[src/rtl/line_matrix_cfg.sv]
// line_matrix_cfg: shadow routing table for a line_mux bank.
// Commit/clear sweeps the table onto the shared config bus.
module line_matrix_cfg #(
  parameter int NUM_INPUTS  = 10,
  parameter int NUM_OUTPUTS = 10,
  parameter int SEL_W       = $clog2(NUM_INPUTS + 2),
  parameter int OUT_W       = $clog2(NUM_OUTPUTS)
) (
  input  logic             clk,
  input  logic             rstn,
  input  logic             cfg_valid,
  output logic             cfg_ready,
  input  logic [OUT_W-1:0] cfg_addr,
  input  logic [SEL_W-1:0] cfg_sel,
  input  logic             commit,
  input  logic             clear,
  input  logic [OUT_W-1:0] rd_addr,
  output logic [SEL_W-1:0] rd_sel,
  output logic             busy,
  output logic             done,
  output logic             err,
  input  logic             err_clr,
  output logic [OUT_W-1:0] mux_output_select,
  output logic [SEL_W-1:0] mux_input_select
);

  typedef enum logic {IDLE, SWEEP} state_t;

  state_t           state;
  state_t           state_nx;
  logic [SEL_W-1:0] shadow [NUM_OUTPUTS];
  logic             wr_acc;
  logic             wr_ok;
  logic             start;
  logic             last;
  logic [OUT_W-1:0] nxt_addr;
  logic [SEL_W-1:0] first_sel;

  assign cfg_ready = ~busy;
  assign wr_acc    = cfg_valid & cfg_ready;
  assign wr_ok     = wr_acc
                   && (int'(cfg_addr) < NUM_OUTPUTS)
                   && (int'(cfg_sel) <= NUM_INPUTS + 1);
  assign start     = (state == IDLE) & (commit | clear);
  assign last      = int'(mux_output_select) == NUM_OUTPUTS - 1;
  assign nxt_addr  = mux_output_select + 1'b1;

  assign rd_sel = (int'(rd_addr) < NUM_OUTPUTS)
                ? shadow[rd_addr] : '0;

  // Entry 0 goes out on the start edge, so bypass a same-cycle write.
  always_comb begin
    first_sel = shadow[0];
    unique case (1'b1)
      clear:                    first_sel = '0;
      wr_ok && cfg_addr == '0:  first_sel = cfg_sel;
      default:                  first_sel = shadow[0];
    endcase
  end

  // Next-state: start on commit/clear, stop after the last entry.
  always_comb begin
    state_nx = state;
    unique case (state)
      IDLE:    if (commit | clear) state_nx = SWEEP;
      SWEEP:   if (last) state_nx = IDLE;
      default: state_nx = IDLE;
    endcase
  end

  // State register.
  always_ff @(posedge clk or negedge rstn) begin
    if (!rstn) state <= IDLE;
    else       state <= state_nx;
  end

  // Shadow table: clear wipes everything, else accepted in-range writes.
  always_ff @(posedge clk or negedge rstn) begin
    if (!rstn) begin
      for (int i = 0; i < NUM_OUTPUTS; i++) shadow[i] <= '0;
    end else if (start && clear) begin
      for (int i = 0; i < NUM_OUTPUTS; i++) shadow[i] <= '0;
    end else if (wr_ok) begin
      shadow[cfg_addr] <= cfg_sel;
    end
  end

  // Sticky error; a new bad write wins over err_clr.
  always_ff @(posedge clk or negedge rstn) begin
    if (!rstn)                  err <= 1'b0;
    else if (wr_acc && !wr_ok)  err <= 1'b1;
    else if (err_clr)           err <= 1'b0;
  end

  // Bus driver: park on last pair, walk addresses 0..N-1 during sweep.
  always_ff @(posedge clk or negedge rstn) begin
    if (!rstn) begin
      mux_output_select <= '0;
      mux_input_select  <= '0;
      busy              <= 1'b0;
      done              <= 1'b0;
    end else begin
      done <= 1'b0;
      if (start) begin
        mux_output_select <= '0;
        mux_input_select  <= first_sel;
        busy              <= 1'b1;
      end else if (state == SWEEP) begin
        if (last) begin
          busy <= 1'b0;
          done <= 1'b1;
        end else begin
          mux_output_select <= nxt_addr;
          mux_input_select  <= shadow[nxt_addr];
        end
      end
    end
  end

endmodule
[config.mk]
export PLATFORM = asap7
export DESIGN_NAME = line_matrix_cfg
export DESIGN_NICKNAME = d
export VERILOG_FILES = /design/src/rtl/line_matrix_cfg.sv
export SDC_FILE = /design/constraint.sdc
export NUM_CORES = 1
export LEC_CHECK = 0
export BUFFER_PORTS_ARGS = -buffer_cell BUFx2_ASAP7_75t_R
export CAP_MARGIN = 0
export CELL_PAD_IN_SITES_DETAIL_PLACEMENT = 1
export CELL_PAD_IN_SITES_GLOBAL_PLACEMENT = 1
export CORE_ASPECT_RATIO = 1.2
export CORE_MARGIN = 1.5
export CORE_UTILIZATION = 49
export CORNER = TC
export CTS_BUF_LIST = BUFx8_ASAP7_75t_R
export CTS_CLUSTER_SIZE = 28
export DETAILED_ROUTE_END_ITERATION = 16
export GPL_TIMING_DRIVEN = 0
export PLACE_DENSITY = 0.82
export SETUP_SLACK_MARGIN = 40.0
export SYNTH_ARGS = -nofsm -noshare
export SYNTH_HDL_FRONTEND = slang
export SYNTH_SLANG_ARGS = --single-unit
[constraint.sdc]
# times in ps, capacitances in fF
create_clock -name clk -period 265 [get_ports clk]
set_input_delay 26.5 -clock clk [delete_from_list [all_inputs] [get_ports clk]]
set_output_delay 26.5 -clock clk [all_outputs]
set_load 1 [all_outputs]
## Word level (Yosys, flattened, before mapping)

Cells that the tools add are included.

| word-level totals | value |
|---|---|
| register bits | 52 |
| input bits | 18 |
| output and inout port bits | 16 |
| logic and storage cells | 78 |

| operators by class | value |
|---|---|
| $add $sub $neg | 1 |
| magnitude comparators | 7 |
| equal/unequal tests | 2 |
| muxes and demuxes | 30 |
| bitwise operators | 8 |
| reductions and logical operators | 14 |

Operators with widths:

| operator | count |
|---|---|
| 2-to-1 mux 40 bit | 2 |
| 2-to-1 mux 4 bit | 12 |
| bitwise mux 40 bit | 1 |
| binary-select mux 4 bit (select 4 bit) | 2 |
| demux 4 bit (select 4 bit) | 1 |
| greater-or-equal comparator 5 bit (second input constant) | 3 |
| NOT 4 -> 5 bit | 3 |
| 2-to-1 mux 1 bit | 10 |
| less-than comparator 4 bit (second input constant) | 2 |
| one-hot mux 4 bit (2 select lines) | 1 |
| nonzero test 2 bit | 4 |
| logical AND 1 bit | 6 |
| less-than comparator 5 x 1 -> 1 bit (second input constant) | 1 |
| adder 4 x 1 -> 4 bit (second input constant) | 1 |
| == test 4 bit (second input constant) | 1 |
| <= comparator 4 bit (second input constant) | 1 |
| logical NOT 4 bit | 1 |
| AND reduction 2 bit | 2 |
| bitwise AND 1 bit | 2 |
| inequality test 2 bit (second input constant) | 1 |
| NOT 1 bit | 2 |
| one-hot mux 1 bit (2 select lines) | 1 |
| logical NOT 1 bit | 1 |
| OR 1 bit | 1 |

## Longest topological paths before layout

Gate-level depths: netlist (run 1).

| depth | value |
|---|---|
| depth in word-level cells | 8 |
| depth in mapped cells | 7 |
| gate-level depth less buffers | 5 |

## Least setup slack after synthesis (run 1)

OpenSTA, ideal clock, no wires.

| timing path | value |
|---|---|
| kind | reg2reg |
| start | register mux_output_select[2] |
| end | register mux_input_select[3] |
| library setup time | 18.8 ps |
| arrival | 232.6 ps |
| setup slack | 13.7 ps |
| stages on the path, launching flop included | 6 |
| path buffers | 0 |
| clock period less this slack | 251.3 ps |
| cells stage by stage | DFFASRHQNx1 INVx4 OR5x1 NAND2x2 OR2x2 OA21x2 |

| between the ends | value |
|---|---|
| longest elaborated chain between the ends | 8 |
| elaborated cells between the ends (all ways) | 11 |
| those cells by class | 1 x add/sub; 2 x eq/ne; 6 x mux; 1 x bitwise; 1 x reduce/logical |

Ends and longest elaborated chain:

| element | line | RTL |
|---|---|---|
| start, declared | 23 | `output logic [OUT_W-1:0] mux_output_select,` |
| start signal, assigned | 113 | `mux_output_select <= nxt_addr;` |
| adder 4 x 1 -> 4 bit | 46 | `assign nxt_addr = mux_output_select + 1'b1;` |
| NOT 4 -> 5 bit (not written as such) | 114 | `mux_input_select <= shadow[nxt_addr];` |
| binary-select mux 4 bit (select 4 bit) | 114 |  |
| 2-to-1 mux 4 bit (not written as such) (2 in a row) | 114 |  |
| 2-to-1 mux 4 bit | 109 | `if (last) begin` |
| 2-to-1 mux 4 bit | 108 | `end else if (state == SWEEP) begin` |
| 2-to-1 mux 4 bit | 104 | `if (start) begin` |
| end signal, assigned | 106 | `mux_input_select <= first_sel;` |
| end signal, assigned | 114 |  |
| end, declared | 24 | `output logic [SEL_W-1:0] mux_input_select` |

Several ways; a longest one is shown, not always the timed one. The select of a mux whose other input is x is not followed.
A chain may end at the register's enable or synchronous reset.

## Worst setup path in the final report (run 1)

| timing path | value |
|---|---|
| start | register shadow[16] (netlist name) |
| end | output rd_sel[0] |

| between the ends | value |
|---|---|
| longest elaborated chain between the ends | 4 |

Ends and longest elaborated chain:

| element | line | RTL |
|---|---|---|
| start, declared | 31 | `logic [SEL_W-1:0] shadow [NUM_OUTPUTS];` |
| start signal, assigned by index | 84 | `shadow[cfg_addr] <= cfg_sel;` |
| binary-select mux 4 bit (select 4 bit) | 49 | `? shadow[rd_addr] : '0;` |
| 2-to-1 mux 4 bit (not written as such) (2 in a row) | 49 |  |
| 2-to-1 mux 4 bit | 49 |  |
| end, declared | 18 | `output logic [SEL_W-1:0] rd_sel,` |

Every way passes these cells. The select of a mux whose other input is x is not followed.

==> results of run 1 <==
-- sequential cells by signal, summed over array words and instances (netlist names) --
| name | cells |
|---|---|
| err | 1 |
| done | 1 |
| shadow | 40 |
| mux_output_select | 4 |
| busy | 1 |
| mux_input_select | 4 |
| state | 1 |
-- what timing repair did --
item | in CTS | in global routing
setup buffers | 35 | 2
pin swaps | 40 | 10
hold endpoints to repair | 1 | 0
hold buffers | 1 | 0
gates resized for setup | 32 | 7
cloned | 2 | 0
setup endpoints to repair | 49 | 46
-- cell families after synthesis --
group | count (synthesis)
flops | 52
simple gates | 137
buf+inv | 79
other cells | 1
compound gates | 116
-- worst min-delay path: cells and delay by family --
kind            cells  cell delay (ps)
compound gates      1               19
buf+inv             3               34
-- routing by layer --
metal  up-vias  global-route usage [%]  part of all wire, %
M1        1538                       -                    -
M2        2368                    20.5                   34
M3         301                    21.3                   52
M4          36                    1.91                  9.8
M5           0                    2.85                  4.0
M6           0                       0                    0
M7           -                       0                    0
-- stage by stage --
step           setup slack [ps]  instances  power (mW)
3_5_place_dp              0.351        546        1.11
4_1_cts                   -6.38        592        1.40
6_report                  -9.54        594        1.43
5_1_grt                   -12.9        594        1.48
3_3_place_gp               3.94        546        1.10
2_1_floorplan              18.1        436       0.982
-- synth_stat cells (all sizes together) --
cell       instances  area [um^2]
BUF               31         2.67
AND4               1        0.102
INV               48         2.20
AOI211             1        0.175
AO32               4        0.467
OR3               17         1.49
OA211             72         8.40
OAI21              2        0.233
AO22               1        0.131
AND2               6        0.583
AND3               6        0.525
AO31               1        0.233
NAND2             78         6.88
OAI22              6        0.875
NOR2              16         1.40
DFFASRHQN         52         19.7
OR5                3        0.350
AO221              4        0.583
OA21              11         1.12
AO21               9        0.787
OR2                7        0.612
TIEHI              1       0.0437
AOI221             3        0.612
OR4                3        0.306
AOI21              2        0.233
-- power by group --
group	switching, mW	internal (mW)
combinational	0.384	0.456
sequential	0.0804	0.349
clock	0.0769	0.0797
-- final timing paths --
path	startpoint	endpoint	slack [ps]
setup / recovery	shadow[16]	rd_sel[0]	-10
hold / removal	err_clr	err	15
setup reg to reg	mux_output_select[1]	mux_input_select[3]	8
hold reg to reg	mux_input_select[2]	mux_input_select[2]	66
max in group asynchronous	rstn	shadow[6]	199
min in group asynchronous	rstn	shadow[33]	20
-- final cells by class --
class,instances,area share [%]
buffer,31,5.46
clock buffer,6,1.64
clock inverter,2,0.205
inverter,48,3.55
multi-input combinational,254,42.1
sequential,52,30.8
tap,80,3.64
tie,52,3.55
timing repair buffer,69,9.12
==> results, run 1 <==
- The post-synthesis instance area is 50.7 um^2.
- The final design utilization is 64.3%.
- On the final layout, the worst hold slack is 14.7 ps.
- Walking the worst path, the cells encountered are NAND2x1, OA211x2, OR3x1, AO32x1, BUFx3.
- The routed design uses 707 um of M3 wire.
- Along the worst hold path, the cell count comes to 4.
- STA classifies the critical path endpoint as an output pin.
- The worst-case IR drop observed on VDD is 7.24 mV.
- The tool flagged a number of max-cap violations equal to 0.
- The final weighted congestion in routability-driven placement is 0.553.
- Of the cells placed in the final design, the portion with a size suffix greater than 1 is 44.4%.
- Setup repair after global routing could not meet its margin everywhere.
- The total routing usage reported by global routing is 9.62%.
- The total vias in the final route is 4243.
- The clock sink count is 52.
- The final global-route overflow total is 0.
- The horizontal extent of the die is 12.3 um.
- Setup violations remaining at the end of the flow were counted as 4.
- The total area inside the core boundary comes to 99.7 um^2.
- The starting density of the core is 50.9%.
- For this design the ratio of total power to cell area is 22300 mW/mm^2.
- The area of combinational cells with multiple inputs is 27.0 um^2.
- The insertion delay to the later sink of the worst-skew pair is 50 ps.
- Counting along the longest clock path gives a buffer depth of 2.
- The routed wire length on M4 is 133 um.
- The H-tree was split into 2 levels.
- The sequential cell area in the final layout is 19.7 um^2.
- The post-synthesis register bit count is 52.
- The leakage power summed over all cells is 50.0 nW.
- The root buffer cell is BUFx8_ASAP7_75t_R.
- The clock arrives with 2.76 ps of skew.
- The flow ran to the end, but the final reports show violations.
- The adder-cell share of the synthesized area is 0%.
- The first routing iteration left 150 violations.
- The via count of the first global-routing pass is 3891.
- The count of endpoints failing hold in the final timing report is 0.
- After synthesis, the largest family of logic cells by area is compound AO/OA/AOI/OAI gates.
- Setup slack on the critical path of the routed design comes to -9.54 ps.
- The post-synthesis sequential area ratio is 38.9%.
- The number of buffers and inverters on the critical path is 1.
- The number of antenna cells inserted is 0.
- The total placed instance area is 57.7 um^2.
- The area growth from synthesis to layout is 26.4%.
- The post-synthesis cell type count is 32.
- For this block, wires on M2 add up to 460 um.
- The HPWL after detailed placement is 948 um.
- The number of instances in the synthesized netlist is 385.
- The data arrival time of the critical path is 248 ps.
- The antenna violation net count after detailed routing is 0.
- The share of the synthesized area in compound gates (AO/OA/AOI/OAI) is 27.3%.
- For this block, the routed nets add up to 1360 um of wire.
- The detailed-router iteration count before antenna repair is 4.
- The type of origin of the critical path is a flip-flop.
- The time the final worst path needs with I/O delays and setup is 275 ps.
- A synthesized cell averages 0.132 um^2.
- The worst hold path belongs to the class input pin to flip-flop.
- Of the available clock period, the critical path in the final layout requires 104%.
- The largest fanout of any net on the critical path is 2.
- Once layout is done, the placed cells without fillers occupy 64.1 um^2.
- The number of warnings reported in the yosys synthesis log is 1.
- The die extent in y is 14.1 um.
- Using the TritonRoute via totals, the vias-per-cell ratio works out to 7.14.
- TritonCTS built the clock tree.
- The final routed DRC violation total is 0.
- The final reports fail on setup timing.
- The depth of the worst register-to-register path is 6.
- The clock edge transition at the registers on the reported setup and hold paths is 19 ps.
- The number of port buffers is 30.
- The cell row count is 40.
- Counting buffers and inverters, the worst setup path is 5 cells deep.
- The transition time at the pin with the least slew margin is 232 ps.
- The first-pass GRT wire length is 2100 um.
- The normalized max-slew margin is 27.5%.
- The slowest stage cell on the critical path is DFFASRHQNx1_ASAP7_75t_R.
- The routed length per placed instance is 2.28 um.
- The maximum number of pins on one net before global-route repair is 53.
- The filler cell count in the final layout is 769.
- Setup total negative slack on the finished layout was measured at -32.2 ps.
- The total die area is 174 um^2.
- Summing the areas of all xor and xnor instances in the mapped netlist gives 0% of the synthesized area.
- In this design, the stage delay of the slowest critical-path cell is 65 ps.
- The required time reported for the critical path endpoint is 239 ps.
- Buffers inserted during clock tree synthesis total 5.
- The number of top-level pins is 34.
- The commonest non-fill, non-tap cell in the layout is OA211x2_ASAP7_75t_R.
- For this run, the post-layout net count is 531.
- For this run, the top clock speed supported by timing is 3640 MHz.
- In the layout the commonest cells are OA211x2_ASAP7_75t_R (72), NAND2x1_ASAP7_75t_R (70), DFFASRHQNx1_ASAP7_75t_R (52), TIEHIx1_ASAP7_75t_R (52), BUFx3_ASAP7_75t_R (42).
- The synthesized netlist devotes 24.1% of its cell area to simple gates.
- The family with the most delay on the worst path is compound AO/OA/AOI/OAI gates.
- The kind of critical path is flip-flop to output pin.
- The final number of max-transition violations came to 0.
(Power assumes the default switching activity.)
==> inputs of run 2 (changes only) <==
- SKIP_LAST_GASP: unset -> 1
==> results, run 2 (synthesized netlist as in run 1, its figures left out) <==
- The run finished, with violations left.
- The checks that failed: setup timing.
- The count of endpoints failing hold in the final timing report was 0 (unchanged).
- The data arrival time of the critical path is 247 ps (about the same).
- The area of the placeable core is 99.7 um^2 (unchanged).
- The slack of the critical path came to -8.41 ps (+1.13 ps).
- The maximum clock frequency came to 3660 MHz (+0.41%).
- The proportion of power drawn by the clock network is 11.0% (about the same).
- The detail-routed via count per cell is 7.04 (-1.5%).
- The final clock period utilization by the worst path is 103% (-0.43 points).
- The number of port buffers is 30 (unchanged).
- The final weighted congestion in routability-driven placement is 0.553 (unchanged).
- The via count of the first global-routing pass was 3887 (-0.10%).
- The detailed-router iteration count before antenna repair is 4 (unchanged).
- The routed length per placed instance was 2.29 um (+0.52%).
- The total number of nets in the final design is 531 (unchanged).
- The maximum number of pins on one net before global-route repair is 53 (unchanged).
- The antenna violation net count after detailed routing came to 0 (unchanged).
- The relative contribution of sequential cells to total power came to 30.1% (about the same).
- The internal power component is 884 uW (about the same).
- The switching power of the nets is 541 uW (about the same).
- The global routing's busiest layer is M3.
- The M2 track demand over resource was 20.5% (unchanged).
- The number of flip-flops under the largest register name is 40 (unchanged).
- The maximum count of clock buffers along a single path is 2 (unchanged).
- The root buffer cell is BUFx8_ASAP7_75t_R.
- The M3 track demand over resource was 21.3% (unchanged).
- The DRC marker count from the first detailed-route iteration is 145 (-3.3%).
- Leaving out fill and tap cells, the most frequent cell in the layout is OA211x2_ASAP7_75t_R.
- The final global-route overflow total was 0 (unchanged).
- The cell row count is 40 (unchanged).
- The maximum resistive drop on vdd is 7.22 mV (-0.33%).
- The leakage power summed over all cells is 50.0 nW (-0.14%).
- The CTS tree is done.
- The critical path is of the flip-flop to output pin type.
- The time the final worst path needs with I/O delays and setup is 273 ps (-1.13 ps).
- In the final layout, the registers with the most flip-flops are shadow: 40 flops, mux_input_select: 4 flops, mux_output_select: 4 flops.
- The final routed DRC violation total came to 0 (unchanged).
- The M4 routing resource usage after global routing is 1.91% (unchanged).
- The power per cell area is 22300 mW/mm^2 (about the same).
- The pre-CTS setup slack is 0.351 ps (unchanged).
- The starting density of the core is 50.9% (unchanged).
- The number of antenna cells inserted came to 0 (unchanged).
- The total vias in the final route was 4181 (-1.5%).
- The register bank with the most flops is shadow.
- The area of all placed cells without fillers is 64.0 um^2 (about the same).
- STA classifies the critical path startpoint as a flip-flop.
- The total placed instance area came to 57.7 um^2 (unchanged).
- Setup repair after global routing could not meet its margin everywhere.
- The depth of the CTS H-tree is 2 (unchanged).
- The share of post-route cells with drive strength above 1 is 44.2% (-0.19 points).
- The clock sink count is 52 (unchanged).
- The total die area is 174 um^2 (unchanged).
- The net switching fraction of the power is 38.0% (about the same).
- The worst hold path belongs to the class input pin to flip-flop.
- The horizontal extent of the die came to 12.3 um (unchanged).
- The normalized max-slew margin came to 27.7% (+0.20 points).
- The final wirelength came to 1360 um (+0.52%).
- The number of top-level pins came to 34 (unchanged).
- The layout-stage area growth over the synthesis result came to 26.2% (about the same).
- The die extent in y is 14.1 um (unchanged).
- The clock edge transition at the registers on the reported setup and hold paths is 19 ps (about the same).
- The final number of max-transition violations came to 0 (unchanged).
- The largest fanout of any net on the critical path is 2 (unchanged).
- The transition time at the pin with the least slew margin is 231 ps (-0.641 ps).
- The HPWL after detailed placement was 948 um (unchanged).
- The share of power burned in combinational logic is 58.9% (about the same).
- The max-cap check violation count came to 0 (unchanged).
- The total setup violations reported at the end of the flow came to 4 (unchanged).
- The number of CTS-inserted buffers was 5 (unchanged).
- Leaving out fill and tap cells, the most frequent cells in the layout are OA211x2_ASAP7_75t_R (72), NAND2x1_ASAP7_75t_R (71), DFFASRHQNx1_ASAP7_75t_R (52), TIEHIx1_ASAP7_75t_R (52), BUFx3_ASAP7_75t_R (42).
- STA classifies the critical path endpoint as an output pin.
- The required time reported for the critical path endpoint came to 239 ps (about the same).
- The insertion delay to the later sink of the worst-skew pair was 50 ps (about the same).
- The total routing usage reported by global routing is 9.62% (unchanged).
- The post-route clock skew was 2.98 ps (+0.216 ps).
- The first-pass GRT wire length is 2100 um (unchanged).
[run 2: final timing paths]
check	start	endpoint	slack (ps)	cells after the start
max	shadow[16]	rd_sel[0]	-8	5
min	err_clr	err	15	4
max reg2reg	busy	shadow[18]	7	6
min reg2reg	mux_input_select[0]	mux_input_select[0]	66	1
max in group asynchronous	rstn	shadow[6]	199	1
min in group asynchronous	rstn	shadow[33]	21	1
[run 2: worst max-delay path: stages, from the launching register on]
cell                     delay, ps
DFFASRHQNx1_ASAP7_75t_R         65
NAND2x1_ASAP7_75t_R             12
OA211x2_ASAP7_75t_R             38
OR3x1_ASAP7_75t_R               30
AO32x1_ASAP7_75t_R              33
BUFx3_ASAP7_75t_R               19
[run 2: final cells by class]
class | count | area, um^2
fillers | 769 | 35.7
flip-flops and latches | 52 | 19.7
clock buffers | 6 | 1.05
well taps | 80 | 2.33
plain buffers | 31 | 3.50
tie cells | 52 | 2.27
clock inverters | 2 | 0.131
multi-input cells | 254 | 26.9
inverters | 48 | 2.27
repair buffers | 69 | 5.85
[run 2: through the flow]
stage,utilization [%],std cells,setup TNS (ps),power (mW),hold WS [ps]
after floorplan,-,436,0,0.982,5.34
after CTS,63.7,592,-22.1,1.40,15.0
after global placement,57.9,546,0,1.10,54.3
after detailed placement,57.9,546,0,1.11,55.1
final,64.2,594,-29.8,1.43,14.6
after global routing,64.2,594,-52.3,1.47,14.9
[run 2: power groups by stage]
| stage | sequential (mW) | combinational (mW) | clock, mW |
|---|---|---|---|
| final | 0.429 | 0.840 | 0.156 |
| after global routing | 0.436 | 0.874 | 0.165 |
| after CTS | 0.427 | 0.821 | 0.157 |
| after detailed placement | 0.463 | 0.646 | 0 |
| after global placement | 0.461 | 0.636 | 0 |
| after floorplan | 0.444 | 0.537 | 0 |
[run 2: routing by layer]
layer	vias to the layer above	routed length, um
M7	-	0
M6	0	0
M5	0	49
M4	28	134
M3	259	714
M2	2356	465
M1	1538	-
[run 2: repair_timing]
| item | 4_1_cts | 5_1_grt |
|---|---|---|
| hold endpoints to repair | 1 | 0 |
| resized for setup | 32 | 6 |
| setup buffers | 35 | 2 |
| pin swaps | 39 | 9 |
| endpoints found under the setup margin | 49 | 46 |
| hold buffers | 1 | 0 |
| cloned | 2 | 0 |
==> inputs of run 3 (changes only) <==
- PLACE_DENSITY: 0.82 -> 0.93
==> results, run 3 (synthesized netlist as in run 1, its figures left out) <==
- The flow ran to the end, but the final reports show violations.
- The final reports fail on setup timing.
- The number of CTS-inserted buffers is 5 (unchanged).
- The worst hold path belongs to the class input pin to async pin.
- The total die area is 174 um^2 (unchanged).
- TritonCTS built the clock tree.
- The number of flip-flops under the largest register name is 40 (unchanged).
- The leakage power summed over all cells was 53.8 nW (+7.7%).
- The switching power of the nets is 587 uW (+8.5%).
- The final routed DRC violation total came to 0 (unchanged).
- The first-pass GRT wire length is 2220 um (+6.0%).
- The total vias in the final route is 4501 (+7.7%).
- The tree is rooted in a BUFx8_ASAP7_75t_R.
- The register bank with the most flops is shadow.
- The maximum resistive drop on vdd was 7.32 mV (+1.3%).
- The DRC marker count from the first detailed-route iteration is 153 (+5.5%).
- The number of placed cells counting well taps is 546 (unchanged).
- The HPWL after detailed placement came to 955 um (+0.75%).
- The share of power burned in combinational logic is 60.1% (+1.2 points).
- The horizontal extent of the die came to 12.3 um (unchanged).
- The critical register-to-register path startpoint is mux_output_select[1].
- The largest fanout of any net on the critical path is 2 (unchanged).
- The detailed-router iteration count before antenna repair was 4 (unchanged).
- The worst register-to-register path ends at mux_input_select[3].
- The total setup violations reported at the end of the flow is 4 (unchanged).
- The final global-route overflow total is 0 (unchanged).
- The type of origin of the critical path is a flip-flop.
- The library cells used most frequently in the layout, excluding fill and tap cells, are OA211x2_ASAP7_75t_R (72), NAND2x1_ASAP7_75t_R (59), DFFASRHQNx1_ASAP7_75t_R (52), TIEHIx1_ASAP7_75t_R (52), BUFx3_ASAP7_75t_R (51).
- The data arrival time of the critical path was 254 ps (+7 ps).
- The minimum setup slack among reg-to-reg paths was 8 ps (about the same).
- The final clock period utilization by the worst path came to 106% (+2.8 points).
- The via count of the first global-routing pass was 4053 (+4.3%).
- The count of endpoints failing hold in the final timing report is 0 (unchanged).
- The final wirelength is 1600 um (+17%).
- The final number of max-transition violations came to 0 (unchanged).
- The power per cell area is 22900 mW/mm^2 (+3.1%).
- The slack of the critical path is -15.8 ps (-7.36 ps).
- The largest registers in the layout are shadow: 40 flops, mux_input_select: 4 flops, mux_output_select: 4 flops.
- Leaving out fill and tap cells, the most frequent cell in the layout is OA211x2_ASAP7_75t_R.
- The max-cap check violation count is 0 (unchanged).
- The transition time at the pin with the least slew margin came to 247 ps (+16.1 ps).
- The relative contribution of sequential cells to total power is 28.6% (-1.5 points).
- The maximum clock frequency is 3560 MHz (-2.6%).
- The final weighted congestion in routability-driven placement is 0.636 (+15%).
- The destination of the critical timing path is rd_sel[3].
- The total routing usage reported by global routing is 10.1% (+0.51 points).
- The starting density of the core came to 50.9% (unchanged).
- The filler cell count in the final layout was 762 (-0.91%).
- The number of antenna cells inserted was 0 (unchanged).
- The insertion delay to the later sink of the worst-skew pair is 51 ps (about the same).
- The detail-routed via count per cell came to 7.42 (+5.3%).
- The proportion of power drawn by the clock network was 11.3% (+0.3 points).
- The maximum count of clock buffers along a single path is 2 (unchanged).
- The net switching fraction of the power is 38.6% (+0.66 points).
- The cell row count was 40 (unchanged).
- The depth of the CTS H-tree came to 2 (unchanged).
- The worst setup path startpoint is shadow[23].
- The normalized max-slew margin is 22.7% (-5.0 points).
- The number of top-level pins is 34 (unchanged).
- The clock edge transition at the registers on the reported setup and hold paths is 21 ps (+2 ps).
- The area of the placeable core came to 99.7 um^2 (unchanged).
- The nature of the critical path endpoint is an output pin.
- The depth of the worst register-to-register path is 7 (+1).
- The die extent in y came to 14.1 um (unchanged).
- The time the final worst path needs with I/O delays and setup is 281 ps (+7.36 ps).
- The total number of nets in the final design is 544 (+2.4%).
- The maximum number of pins on one net before global-route repair was 53 (unchanged).
- The share of post-route cells with drive strength above 1 is 47.4% (+3.3 points).
- The antenna violation net count after detailed routing was 0 (unchanged).
- The number of port buffers is 30 (unchanged).
- The post-route clock skew is 3.62 ps (+0.641 ps).
- The worst setup path is of the flip-flop to output pin kind.
- The required time reported for the critical path endpoint is 239 ps (about the same).
- The clock sink count came to 52 (unchanged).
- The internal power component was 933 uW (+5.5%).
- The filler-free cell count of the finished design is 607 (+2.2%).
- The routed length per placed instance is 2.63 um (+15%).
- The layout-stage area growth over the synthesis result is 30.6%.
- The pre-CTS setup slack came to 0.570 ps (+0.220 ps).
- Setup repair after global routing could not meet its margin everywhere.
## run 3: worst min path at each step
| stage | from | endpoint | slack (ps) |
|---|---|---|---|
| after detailed placement | err_clr | err | 55 |
| after CTS | err_clr | err | 15 |
| after global placement | err_clr | err | 54 |
| final | rstn | shadow[17] | 15 |
| after floorplan | rstn | busy | 5 |
| after global routing | err_clr | err | 16 |
## run 3: what timing repair did
item                       in CTS  in global routing
hold endpoints to repair        1                  0
gates resized for setup        31                 23
pin swaps                      43                 27
cloned                          2                  0
setup buffers                  32                 18
setup endpoints to repair      49                 47
hold buffers                    1                  0
## run 3: routing by layer
| layer | track usage [%] | share of wire (%) | vias up | wire length [um] |
|---|---|---|---|---|
| M7 | 0 | 0 | - | 0 |
| M6 | 0 | 0 | 0 | 0 |
| M5 | 3.08 | 4.2 | 0 | 67 |
| M4 | 1.59 | 11 | 55 | 177 |
| M3 | 22.9 | 54 | 410 | 855 |
| M2 | 21.3 | 31 | 2472 | 495 |
| M1 | - | - | 1564 | - |
## run 3: power groups by stage
stage	clock (mW)	combinational [mW]	sequential, mW
after floorplan	0	0.537	0.444
after global placement	0	0.628	0.462
after detailed placement	0	0.643	0.465
after CTS	0.170	0.820	0.431
after global routing	0.176	0.941	0.440
final	0.171	0.914	0.435
## run 3: area by class of cell
class	count	area [um^2]	share of cell area (%)
timing repair buffer	82	7.07	10.7
clock inverter	1	0.0729	0.110
inverter	48	2.23	3.37
tap	80	2.33	3.52
tie	52	2.27	3.43
buffer	31	3.67	5.55
sequential	52	19.7	29.8
clock buffer	7	1.22	1.85
multi-input combinational	254	27.7	41.7
## run 3: worst max-delay path: stages, from the launching register on
cell	delay, ps
DFFASRHQNx1_ASAP7_75t_R	70
INVx1_ASAP7_75t_R	17
OA211x2_ASAP7_75t_R	33
OR3x1_ASAP7_75t_R	31
AO32x1_ASAP7_75t_R	32
BUFx3_ASAP7_75t_R	20
## run 3: through the flow
step	area, um^2	power (mW)	utilization, %	setup TNS, ps	hold WS [ps]
after CTS	63.4	1.42	63.6	-28.9	15.4
final	66.3	1.52	66.4	-50.3	14.9
after global placement	57.7	1.09	57.9	0	54.5
after floorplan	53.2	0.982	-	0	5.34
after detailed placement	57.7	1.11	57.9	0	54.8
after global routing	66.3	1.56	66.4	-63.6	16.3
